===== src/rtl/truth_table_sweeper_pkg.sv =====
// sweep_pkg: shared state encoding and width helpers for the truth-table sweeper.
package sweep_pkg;

    typedef enum logic [1:0] {
        S_IDLE,
        S_SETTLE,
        S_REPORT,
        S_DONE
    } sweep_state_t;

    function automatic int err_width(input int n_in);
        return n_in + 1;
    endfunction

endpackage


===== src/rtl/truth_table_sweeper_if.sv =====
// truth_table_sweeper_if: per-row log record channel with valid/ready handshake.
interface truth_table_sweeper_if #(
    parameter int N_IN = 2
);
    logic            log_valid;
    logic            log_ready;
    logic [N_IN-1:0] log_vec;
    logic            log_dut;
    logic            log_exp;

    modport master (output log_valid, log_vec, log_dut, log_exp, input log_ready);
    modport slave  (input log_valid, log_vec, log_dut, log_exp, output log_ready);
endinterface


===== src/rtl/truth_table_sweeper_settle_timer.sv =====
// sweep_settle_timer: counts cycles a combination has been held; expired on the last settle cycle.
module sweep_settle_timer #(
    parameter int SETTLE = 1
) (
    input  logic clk,
    input  logic reset,
    input  logic clear,
    input  logic enable,
    output logic expired
);
    localparam int W = SETTLE > 1 ? $clog2(SETTLE) : 1;

    logic [W-1:0] count;

    assign expired = count == W'(SETTLE - 1);

    always_ff @(posedge clk) begin
        if (reset || clear)
            count <= '0;
        else if (enable && !expired)
            count <= count + 1'b1;
    end
endmodule


===== src/rtl/truth_table_sweeper.sv =====
// truth_table_sweeper: walks every DUT input combination, samples DUT vs golden output, logs each row.
module truth_table_sweeper
    import sweep_pkg::*;
#(
    parameter int N_IN   = 2,
    parameter int SETTLE = 1
) (
    input  logic                        clk,
    input  logic                        reset,
    input  logic                        start,
    output logic [N_IN-1:0]             stim,
    input  logic                        dut_out,
    input  logic                        exp_out,
    output logic                        busy,
    output logic                        done,
    truth_table_sweeper_if.master       log_bus,
    output logic [err_width(N_IN)-1:0]  err_count,
    output logic                        first_err_valid,
    output logic [N_IN-1:0]             first_err_vec
);
    sweep_state_t state, nxt;
    logic         expired;
    logic         last;

    assign last = &stim;
    assign busy = state == S_SETTLE || state == S_REPORT;
    assign done = state == S_DONE;

    sweep_settle_timer #(.SETTLE(SETTLE)) u_timer (
        .clk    (clk),
        .reset  (reset),
        .clear  (state != S_SETTLE),
        .enable (state == S_SETTLE),
        .expired(expired)
    );

    always_ff @(posedge clk) begin
        if (reset)
            state <= S_IDLE;
        else
            state <= nxt;
    end

    always_comb begin
        nxt = state;
        case (state)
            S_IDLE:   nxt = start ? S_SETTLE : S_IDLE;
            S_SETTLE: nxt = expired ? S_REPORT : S_SETTLE;
            S_REPORT: nxt = log_bus.log_ready ? (last ? S_DONE : S_SETTLE) : S_REPORT;
            default:  nxt = S_IDLE;
        endcase
    end

    always_ff @(posedge clk) begin
        if (reset) begin
            stim              <= '0;
            log_bus.log_valid <= 1'b0;
            log_bus.log_vec   <= '0;
            log_bus.log_dut   <= 1'b0;
            log_bus.log_exp   <= 1'b0;
            err_count         <= '0;
            first_err_valid   <= 1'b0;
            first_err_vec     <= '0;
        end else begin
            if (state == S_IDLE && start) begin
                stim            <= '0;
                err_count       <= '0;
                first_err_valid <= 1'b0;
                first_err_vec   <= '0;
            end
            if (state == S_SETTLE && expired) begin
                log_bus.log_valid <= 1'b1;
                log_bus.log_vec   <= stim;
                log_bus.log_dut   <= dut_out;
                log_bus.log_exp   <= exp_out;
                if (dut_out != exp_out) begin
                    err_count <= err_count + 1'b1;
                    if (!first_err_valid) begin
                        first_err_valid <= 1'b1;
                        first_err_vec   <= stim;
                    end
                end
            end
            // last row exits to DONE, so stim never wraps back to zero
            if (state == S_REPORT && log_bus.log_ready) begin
                log_bus.log_valid <= 1'b0;
                if (!last)
                    stim <= stim + 1'b1;
            end
        end
    end
endmodule


===== src/flat_wrapper.sv =====
// flat-port wrapper written by rule: the top's interface ports become plain ports
module truth_table_sweeper_flat import sweep_pkg::*;
#(
    parameter int N_IN   = 2,
    parameter int SETTLE = 1
)
  (clk, reset, start, stim, dut_out, exp_out, busy, done, err_count, first_err_valid, first_err_vec, log_bus_log_valid, log_bus_log_vec, log_bus_log_dut, log_bus_log_exp, log_bus_log_ready);
  truth_table_sweeper_if #(.N_IN(N_IN)) log_bus_i ();
  input  logic clk;
  input  logic reset;
  input  logic start;
  output logic [N_IN-1:0] stim;
  input  logic dut_out;
  input  logic exp_out;
  output logic busy;
  output logic done;
  output logic [err_width(N_IN)-1:0] err_count;
  output logic first_err_valid;
  output logic [N_IN-1:0] first_err_vec;
  output wire logic [$bits(log_bus_i.log_valid)-1:0] log_bus_log_valid;
  output wire logic [$bits(log_bus_i.log_vec)-1:0] log_bus_log_vec;
  output wire logic [$bits(log_bus_i.log_dut)-1:0] log_bus_log_dut;
  output wire logic [$bits(log_bus_i.log_exp)-1:0] log_bus_log_exp;
  input wire logic [$bits(log_bus_i.log_ready)-1:0] log_bus_log_ready;
  assign log_bus_log_valid = log_bus_i.log_valid;
  assign log_bus_log_vec = log_bus_i.log_vec;
  assign log_bus_log_dut = log_bus_i.log_dut;
  assign log_bus_log_exp = log_bus_i.log_exp;
  assign log_bus_i.log_ready = log_bus_log_ready;
  truth_table_sweeper #(.N_IN(N_IN), .SETTLE(SETTLE)) u_core (.clk(clk), .reset(reset), .start(start), .stim(stim), .dut_out(dut_out), .exp_out(exp_out), .busy(busy), .done(done), .log_bus(log_bus_i), .err_count(err_count), .first_err_valid(first_err_valid), .first_err_vec(first_err_vec));
endmodule

===== config.mk =====
export PLATFORM = asap7
export DESIGN_NAME = truth_table_sweeper_flat
export DESIGN_NICKNAME = d
export VERILOG_FILES = /design/src/rtl/truth_table_sweeper_pkg.sv /design/src/rtl/truth_table_sweeper_if.sv /design/src/rtl/truth_table_sweeper_settle_timer.sv /design/src/rtl/truth_table_sweeper.sv /design/src/flat_wrapper.sv
export SDC_FILE = /design/constraint.sdc
export NUM_CORES = 1
export LEC_CHECK = 0
export ABC_CLOCK_PERIOD_IN_PS = 160
export BUFFER_PORTS_ARGS = -buffer_cell BUFx2_ASAP7_75t_R
export CAP_MARGIN = 0
export CORE_MARGIN = 1
export CORE_UTILIZATION = 53
export CORNER = BC
export DETAILED_ROUTE_END_ITERATION = 12
export PLACE_DENSITY = 0.79
export SYNTH_ARGS = -nofsm -noshare
export SYNTH_HDL_FRONTEND = slang
export SYNTH_HIERARCHICAL = 1
export SYNTH_MINIMUM_KEEP_SIZE = 0
export SYNTH_SLANG_ARGS = --single-unit

===== constraint.sdc =====
# times in ps, capacitances in fF
create_clock -name clk -period 160 [get_ports clk]
set_input_delay 16 -clock clk [delete_from_list [all_inputs] [get_ports clk]]
set_output_delay 16 -clock clk [all_outputs]
set_load 1 [all_outputs]

Word level (Yosys, flattened, before mapping)
Index checks and enable logic that the tools add are counted.

Add/subtract/negate cells: 3. Eq/ne operators: 5. Multiplexer cells: 19. Bitwise gates (word level): 1. Reduce and logical (&&, ||, !) cells: 9.

Operators with widths (count): $mux 2 (10); $mux 3 (3); $pmux 2 s3 (1); $mux 1 (5); $eq 2x2->1 const B (2); $logic_and 1x1->1 (4); $add 3x1->3 const B (1); $add 2x1->2 const B (1); $eq 2x1->1 const B (1); $logic_not 2->1 (1); $logic_or 1x1->1 (2); $ne 2x1->1 const B (1); $reduce_and 2->1 (1); $reduce_or 2->1 (1); $add 1x1->1 const B (1); $ne 1x1->1 (1); $not 1->1 (1).

Bits in registers: 16. Bits of input ports: 6. Output and inout bits: 15. Logic and storage cells: 47.

Logic depth before layout (Yosys ltp)
Gate-level depths: netlist of the first run.

Depth after elaboration: 6. Mapped depth: 6. Depth with buffers taken out: 5.

Hierarchy
The synthesis of the first run kept the hierarchy.

Modules (own cells, without submodules): truth_table_sweeper (instances 1, cells an instance 94, area an instance 11.679 um^2, sequential area each 4.374 um^2); sweep_settle_timer (instances 1, cells an instance 3, area an instance 0.452 um^2, sequential area each 0.292 um^2).

Worst setup path after synthesis of the first run
OpenSTA, ideal clock, no wires.

Kind: register -> register. Start point: register u_core.state[0]. End point: register u_core.err_count[1]. Setup time: 15.3 ps. Data arrival time: 129.5 ps. Data required time: 144.7 ps. Slack: 15.2 ps. Stages on the path, launching flop included: 7. Buffers on the path: 2. Clock period less this slack: 144.8 ps. Cells stage by stage: DFFHQNx1 > BUFx6f > INVx5 > AND4x1 > BUFx6f > OR4x2 > NAND2x2.

Cells in the longest elaborated chain, start to end: 5. Elaborated cells on any way between the ends: 7. Classes of those cells: eq/ne (1); mux (3); reduce/logical (3).

Ends and longest elaborated chain: start, declared (line truth_table_sweeper.sv:21) `sweep_state_t state, nxt;`; start signal, assigned (line truth_table_sweeper.sv:41) `state <= nxt;`; $logic_not 2->1 (line truth_table_sweeper.sv:65) `if (state == S_IDLE && start) begin`; $logic_and 1x1->1 (line truth_table_sweeper.sv:65); $mux 3 (line truth_table_sweeper.sv:65); $mux 3 (line truth_table_sweeper.sv:76) `if (dut_out != exp_out) begin`; $mux 3 * (line truth_table_sweeper.sv:71) `if (state == S_SETTLE && expired) begin`; end signal, assigned (line truth_table_sweeper.sv:77) `err_count <= err_count + 1'b1;`; end, declared (line truth_table_sweeper.sv:17) `output logic [err_width(N_IN)-1:0] err_count,`.

Mark *: on every way between the ends. The rest lies on a longest branch, timed or not. A chain may end at the register's enable or synchronous reset.

Worst setup path in the final report of the first run
Start point: register u_core.state[1]. End point: output port busy.

Cells in the longest elaborated chain, start to end: 2. Elaborated cells on any way between the ends: 3. Classes of those cells: eq/ne (2); reduce/logical (1).

Ends and longest elaborated chain: $eq 2x1->1 or $eq 2x2->1 (tied branches) (line truth_table_sweeper.sv:26) `assign busy = state == S_SETTLE || state == S_REPORT;`; $logic_or 1x1->1 * (line truth_table_sweeper.sv:26); end, declared (line flat_wrapper.sv:15) `output logic busy;`.

Marks and branches as above.

==> impl_metrics.env, run 1 <==
export IMPL_tightestPinTransition_ps=54.2
export IMPL_area_growth_pct=24.4
export IMPL_gr_max_usage_layer="M2"
export IMPL_hold_class="in -> reg"
export IMPL_ff2ff_path_depth=4
export IMPL_gp_congestion=0.488
export IMPL_end_kind="output port"
export IMPL_yosys_area_top_type_share=0.385
export IMPL_grt_total_usage=0.0610
export IMPL_viasPerCell=5.47
export IMPL_initial_core_util=0.556
export IMPL_layout_commonest_cell="BUFx2"
export IMPL_drcViolationCount=0
export IMPL_die_area_um2=46.0
export IMPL_critPathLaunchType="flop"
export IMPL_hold_depth=2
export IMPL_powerDensity_nw_per_um2=21400
export IMPL_required_ps=144
export IMPL_cts_buffers=3
export IMPL_finalNetCount=131
export IMPL_period_needed_ps=157
export IMPL_final_cell_mix="23 x BUFx2, 17 x INVx1, 14 x DFFHQNx1"
export IMPL_syn_num_nets=103
export IMPL_first_global_vias=828
export IMPL_drtIter0Drc=10
export IMPL_grt_first_pass_wirelength_um=342
export IMPL_post_route_period_util=0.979
export IMPL_reg2reg_to="u_core/log_bus.log_valid"
export IMPL_postSynthAreaPerCell_um2=0.125
export IMPL_drtAntennaViolNets=0
export IMPL_min_from="dut_out"
export IMPL_routedWlPerCell_um=1.29
export IMPL_leakagePower_uw=0.00962
export IMPL_max_slew_margin_rel=0.830
export IMPL_final_hold_viol_count=0
export IMPL_status="complete, no violations"
export IMPL_setup_viol=0
export IMPL_fmax_mhz=6380
export IMPL_grt_util_m3=0.118
export IMPL_synth_seq_area_share=0.385
export IMPL_timing_final_max_slew_violations=0
export IMPL_drv_cap=0
export IMPL_grt_max_degree=11
export IMPL_coreArea_um2=21.8
export IMPL_vias=865
export IMPL_synth_area_um2=12.1
export IMPL_dp_hpwl_um=161
export IMPL_fp_row_count=17
export IMPL_clk_path_buf_depth=2
export IMPL_cts_root_buf="BUFx2"
export IMPL_numPortBuffers=20
export IMPL_overflow=0
export IMPL_clock_sinks=16
export IMPL_dpl_cell_area_um2=14.3
export IMPL_fin_hold_ws_ps=4.50
export IMPL_fp_dieW_um=6.78
export IMPL_rsz0062_at_grt="yes"
export IMPL_cp_slowest_cell="DFFHQNx2"
export IMPL_use_m2=0.120
export IMPL_clk_pin_slew_worst_paths_ps=21
export IMPL_cts_tree="built"
export IMPL_use_m4=0.0260
export IMPL_critical_path_class="reg -> out"
export IMPL_path_cells="BUFx6f > XOR2x2 > BUFx3"
export IMPL_postLayoutCellArea_um2=15.1
export IMPL_critical_path_top_delay_family="flip-flops"
export IMPL_synth_seq_cells=16
export IMPL_path_buf_inv=2
export IMPL_drtPass1Iterations=2
export IMPL_n_antenna_cell=0
export IMPL_synth_distinct_cells=28
export IMPL_whs_endpoint="u_core/log_bus.log_dut"
export IMPL_critPathArrivalTime_ps=141
export IMPL_fin_skew_ps=2.04
export IMPL_syn_inst=97
export IMPL_wirelength_um=204
export IMPL_reg2reg_from="u_core/state[0]"
export IMPL_clock_latency_ps=32
export IMPL_crit_fanout=6
export IMPL_critical_path_max_stage_delay_ps=54
export IMPL_io_pins=21
export IMPL_synth_largest_area_cell="DFFHQNx1"
export IMPL_die_h_um=6.78
export IMPL_peakVddDrop_v=0.00667
export IMPL_drive_above_1_share=0.444
export IMPL_synth_area_leaders="DFFHQNx1 38%, INVx1 6.1%, AOI21x1 5.8%, NAND2x1 5.0%, BUFx6f 4.8%"
export IMPL_r2r_slack_ps=8
export IMPL_synth_warnings=34
export IMPL_htree_levels=1
==> registers in the layout, summed over array words and instances (netlist names), 2 cells and up <==
register / count
u_core/state: 2
u_core/first_err_vec: 2
u_core/stim: 2
u_core/log_bus.log_vec: 2
u_core/err_count: 3
==> report_power, final <==
group	internal (uW)	switching [uW]	total, uW
clock network	40.4	49.6	90.0
logic	35.4	30.0	65.4
registers	160	7.45	168
==> per-stage QoR <==
stage | utilization | std cells | setup TNS, ps | setup slack [ps] | power [uW]
floorplan | - | 97 | 0 | 15.1 | 222
global route | 0.692 | 158 | -0.458 | -0.458 | 331
global placement | 0.657 | 151 | 0 | 11.8 | 233
finish | 0.692 | 158 | 0 | 3.32 | 323
CTS | 0.683 | 157 | 0 | 1.09 | 321
detailed placement | 0.657 | 151 | 0 | 7.28 | 234
==> layout make-up <==
| cell class | instances | area, um^2 |
|---|---|---|
| fillers | 120 | 6.72 |
| well taps | 34 | 0.991 |
| clock buffers | 4 | 0.335 |
| repair buffers | 30 | 2.45 |
| multi-input cells | 55 | 5.72 |
| inverters | 19 | 0.904 |
| flip-flops and latches | 16 | 4.69 |
==> Yosys cell counts (all sizes together) <==
master	n
OA21	3
INV	19
AOI21	6
AND3	6
OR4	2
NAND2	8
AND2	3
AO21	5
OAI21	1
XNOR2	1
XOR2	2
NOR2	6
AND4	1
AOI211	1
OR3	6
BUF	7
DFFHQN	16
OA211	4
==> logic make-up (layout without fill, tap and decap cells) <==
group,Yosys count,count (layout),synth area share
buf+inv,26,53,0.145
simple gates,32,32,0.245
xor+xnor,3,3,0.0409
flops,16,16,0.385
compound gates,20,20,0.184
==> worst max-delay path by stage <==
stage               startpoint                        end  slack (ps)  depth (start not counted)
4_1_cts        u_core/state[1]                       busy           1                          3
3_3_place_gp   u_core/state[0]        u_core/err_count[0]          12                          5
2_1_floorplan  u_core/state[0]        u_core/err_count[1]          15                          6
5_1_grt        u_core/state[1]                       busy        -0.5                          3
3_5_place_dp   u_core/state[1]  u_core/log_bus.log_vec[1]           7                          4
6_report       u_core/state[1]                       busy           3                          3
==> per-layer routing <==
metal	part of all wire	routed length [um]
M6	0	0
M4	0.11	22
M5	0.074	15
M2	0.35	72
M7	0	0
M3	0.46	94
==> what timing repair did <==
item / 4_1_cts / 5_1_grt
pin swaps: 0 / 0
hold buffers: 1 / 0
resized for setup: 1 / 4
setup buffers: 1 / 1
endpoints found under the setup margin: 1 / 3
endpoints found under the hold margin: 1 / 0
Note: power is estimated with default switching activity, not from simulation.
==> run 2: changes to the inputs <==
--- a/config.mk
+++ b/config.mk
@@ -8,13 +8,11 @@
 export ABC_CLOCK_PERIOD_IN_PS = 160
 export BUFFER_PORTS_ARGS = -buffer_cell BUFx2_ASAP7_75t_R
 export CAP_MARGIN = 0
-export CORE_MARGIN = 1
+export CORE_MARGIN = 2
 export CORE_UTILIZATION = 53
 export CORNER = BC
 export DETAILED_ROUTE_END_ITERATION = 12
 export PLACE_DENSITY = 0.79
 export SYNTH_ARGS = -nofsm -noshare
 export SYNTH_HDL_FRONTEND = slang
-export SYNTH_HIERARCHICAL = 1
-export SYNTH_MINIMUM_KEEP_SIZE = 0
 export SYNTH_SLANG_ARGS = --single-unit
==> run 2 against run 1 <==
Via count fell by 7.9%. Clock power fell by 21%. Register-to-register slack got worse by 4 ps. Non-clock buffer count fell by 3. Sequential share of layout area rose by 1.8 points. Utilization rose by 2.7 points. Highest routed layer unchanged.
==> impl_metrics.env, run 2 <==
export IMPL_status="complete, no violations"
export IMPL_grt_total_usage=0.0369
export IMPL_p_int_uw=210
export IMPL_clk_path_buf_depth=2
export IMPL_grt_first_pass_wirelength_um=357
export IMPL_final_cell_mix="23 x BUFx2, 16 x INVx1, 14 x DFFHQNx1"
export IMPL_r2r_slack_ps=4
export IMPL_viasPerCell=5.35
export IMPL_numPortBuffers=20
export IMPL_synth_area_um2=11.7
export IMPL_swShare=0.264
export IMPL_syn_inst=94
export IMPL_synthArstFlopShare=0
export IMPL_power_frac_comb=0.179
export IMPL_die_area_um2=75.6
export IMPL_min_from="exp_out"
export IMPL_cts_root_buf="BUFx2"
export IMPL_critPathArrivalTime_ps=180
export IMPL_drcViolationCount=0
export IMPL_drtAntennaViolNets=0
export IMPL_synth_seq_area_share=0.400
export IMPL_drv_cap=0
export IMPL_period_needed_ps=156
export IMPL_max_slew_margin_rel=0.802
export IMPL_worstSetupEndpoint="u_core.err_count[1]"
export IMPL_clk_pin_slew_worst_paths_ps=20
export IMPL_synth_largest_area_cell="DFFHQNx1"
export IMPL_cts_tree="built"
export IMPL_overflow=0
export IMPL_cts_buffers=3
export IMPL_finalNetCount=125
export IMPL_dp_slack_ps=6.92
export IMPL_coreArea_um2=19.8
export IMPL_area_growth_pct=22.0
export IMPL_critPathLaunchType="flop"
export IMPL_io_pins=21
export IMPL_synth_commonest_cells="16 x DFFHQNx1, 16 x INVx1, 8 x NOR2x1"
export IMPL_final_hold_viol_count=0
export IMPL_ys_flop_type="DFFHQNx1"
export IMPL_fin_skew_ps=2.15
export IMPL_tightestPinTransition_ps=63.3
export IMPL_initial_core_util=0.589
export IMPL_vias=797
export IMPL_worst_slack_ps=4.22
export IMPL_fp_dieW_um=8.69
export IMPL_grt_max_degree=12
export IMPL_finalSetupTns_ps=0
export IMPL_synth_area_leaders="DFFHQNx1 40%, INVx1 6.0%, NOR2x1 6.0%, OA21x2 5.2%, AOI21x1 4.0%"
export IMPL_gp_congestion=0.526
export IMPL_end_kind="flop"
export IMPL_synth_seq_cells=16
export IMPL_drtPass1Iterations=2
export IMPL_yosys_area_top_type_share=0.400
export IMPL_die_h_um=8.69
export IMPL_cts_hold_buf=0
export IMPL_synth_distinct_cells=23
export IMPL_pwr_share_clk=0.249
export IMPL_dp_hpwl_um=163
export IMPL_syn_num_nets=100
export IMPL_leakagePower_uw=0.00893
export IMPL_regMostFlops="u_core.err_count"
export IMPL_required_ps=185
export IMPL_powerDensity_nw_per_um2=20100
export IMPL_peakVddDrop_v=0.00736
export IMPL_wirelength_um=209
export IMPL_drtIter0Drc=22
export IMPL_postSynthAreaPerCell_um2=0.124
export IMPL_hold_class="in -> reg"
export IMPL_crit_fanout=7
export IMPL_reg2reg_from="u_core.state[0]"
export IMPL_layout_commonest_cell="BUFx2"
export IMPL_routedWlPerCell_um=1.40
export IMPL_seqPwrFrac=0.572
export IMPL_crit_start="u_core.state[0]"
export IMPL_largest_register_ffs=3
export IMPL_n_antenna_cell=0
export IMPL_drive_above_1_share=0.436
export IMPL_clock_latency_ps=32
export IMPL_ff2ff_path_depth=5
export IMPL_first_global_vias=787
export IMPL_setup_viol=0
export IMPL_fmax_mhz=6420
export IMPL_fp_row_count=16
export IMPL_hold_depth=2
export IMPL_reg2reg_to="u_core.err_count[1]"
export IMPL_synth_warnings=1
export IMPL_clock_sinks=16
export IMPL_p_sw_uw=75.6
export IMPL_rsz0062_at_grt="no"
export IMPL_htree_levels=1
export IMPL_critical_path_class="reg -> reg"
export IMPL_timing_final_max_slew_violations=0
export IMPL_post_route_period_util=0.974
-- run 2: cell types whose count changed after synthesis, sizes merged, moves of 2 or more --
cell / previous run / this run
INV: 19 / 17
NAND2: 8 / 5
OR4: 2 / 0
AND3: 6 / 4
AND4: 1 / 3
OA21: 3 / 6
AOI21: 6 / 4
NOR2: 6 / 8
-- run 2: worst min-delay path by stage --
stage                                to
6_report         u_core.log_bus.log_exp
5_1_grt          u_core.log_bus.log_exp
4_1_cts          u_core.log_bus.log_exp
3_5_place_dp   u_core.log_bus.log_valid
3_3_place_gp   u_core.log_bus.log_valid
2_1_floorplan    u_core.log_bus.log_dut
-- run 2: final cells by class --
cell class	count	area [um^2]
Clock buffer	3	0.219
Timing Repair Buffer	27	2.13
Tie cell	1	0.0437
Inverter	17	0.787
Tap cell	32	0.933
Sequential cell	16	4.69
Multi-Input combinational cell	53	5.44
Fill cell	114	5.58
-- run 2: timing repair --
| item | in CTS | in global routing |
|---|---|---|
| gates cloned | 0 | 0 |
| setup buffers | 1 | 0 |
| endpoints found under the hold margin | 0 | 0 |
| gates resized for setup | 1 | 1 |
| endpoints found under the setup margin | 1 | 1 |
-- run 2: per-stage QoR --
| stage | cells | area [um^2] | hold slack, ps | utilization | total power (uW) |
|---|---|---|---|---|---|
| global route | 149 | 14.2 | 3.51 | 0.718 | 294 |
| floorplan | 94 | 11.7 | 27.1 | - | 209 |
| global placement | 145 | 13.9 | 40.9 | 0.699 | 218 |
| CTS | 149 | 14.2 | 4.27 | 0.718 | 287 |
| finish | 149 | 14.2 | 4.77 | 0.718 | 286 |
| detailed placement | 145 | 13.9 | 40.4 | 0.699 | 218 |
-- run 2: power by group through the flow --
stage                     logic, uW  registers, uW  clock network, uW
after floorplan                41.0            168                  0
after global placement         47.9            170                  0
after detailed placement       48.2            170                  0
after CTS                      51.7            164               71.8
after global routing           54.3            164               76.1
final                          51.2            164               71.2
-- run 2: cells by family (layout without fill, tap and decap cells) --
logic type | Yosys count | in the layout | synth area share
other cells | 1 | 1 | 0.00375
simple gates | 29 | 29 | 0.223
flops | 16 | 16 | 0.400
compound gates | 22 | 22 | 0.213
xor+xnor | 2 | 2 | 0.0287
buf+inv | 24 | 47 | 0.131
-- run 2: worst max-delay path, cell delays in order, from the launching register on --
cell and delay (ps):
DFFHQNx2 47, BUFx6f 17, INVx4 5, AND4x1 37, AND4x1 24, AO221x2 16
-- run 2: per-layer routing --
metal  track usage  routed length (um)  vias up
M6               0                   0        0
M2          0.0770                  81      399
M4          0.0250                  22       13
M7               0                   0        -
M5          0.0140                   6        0
M3          0.0655                  97       40
M1               -                   -      345
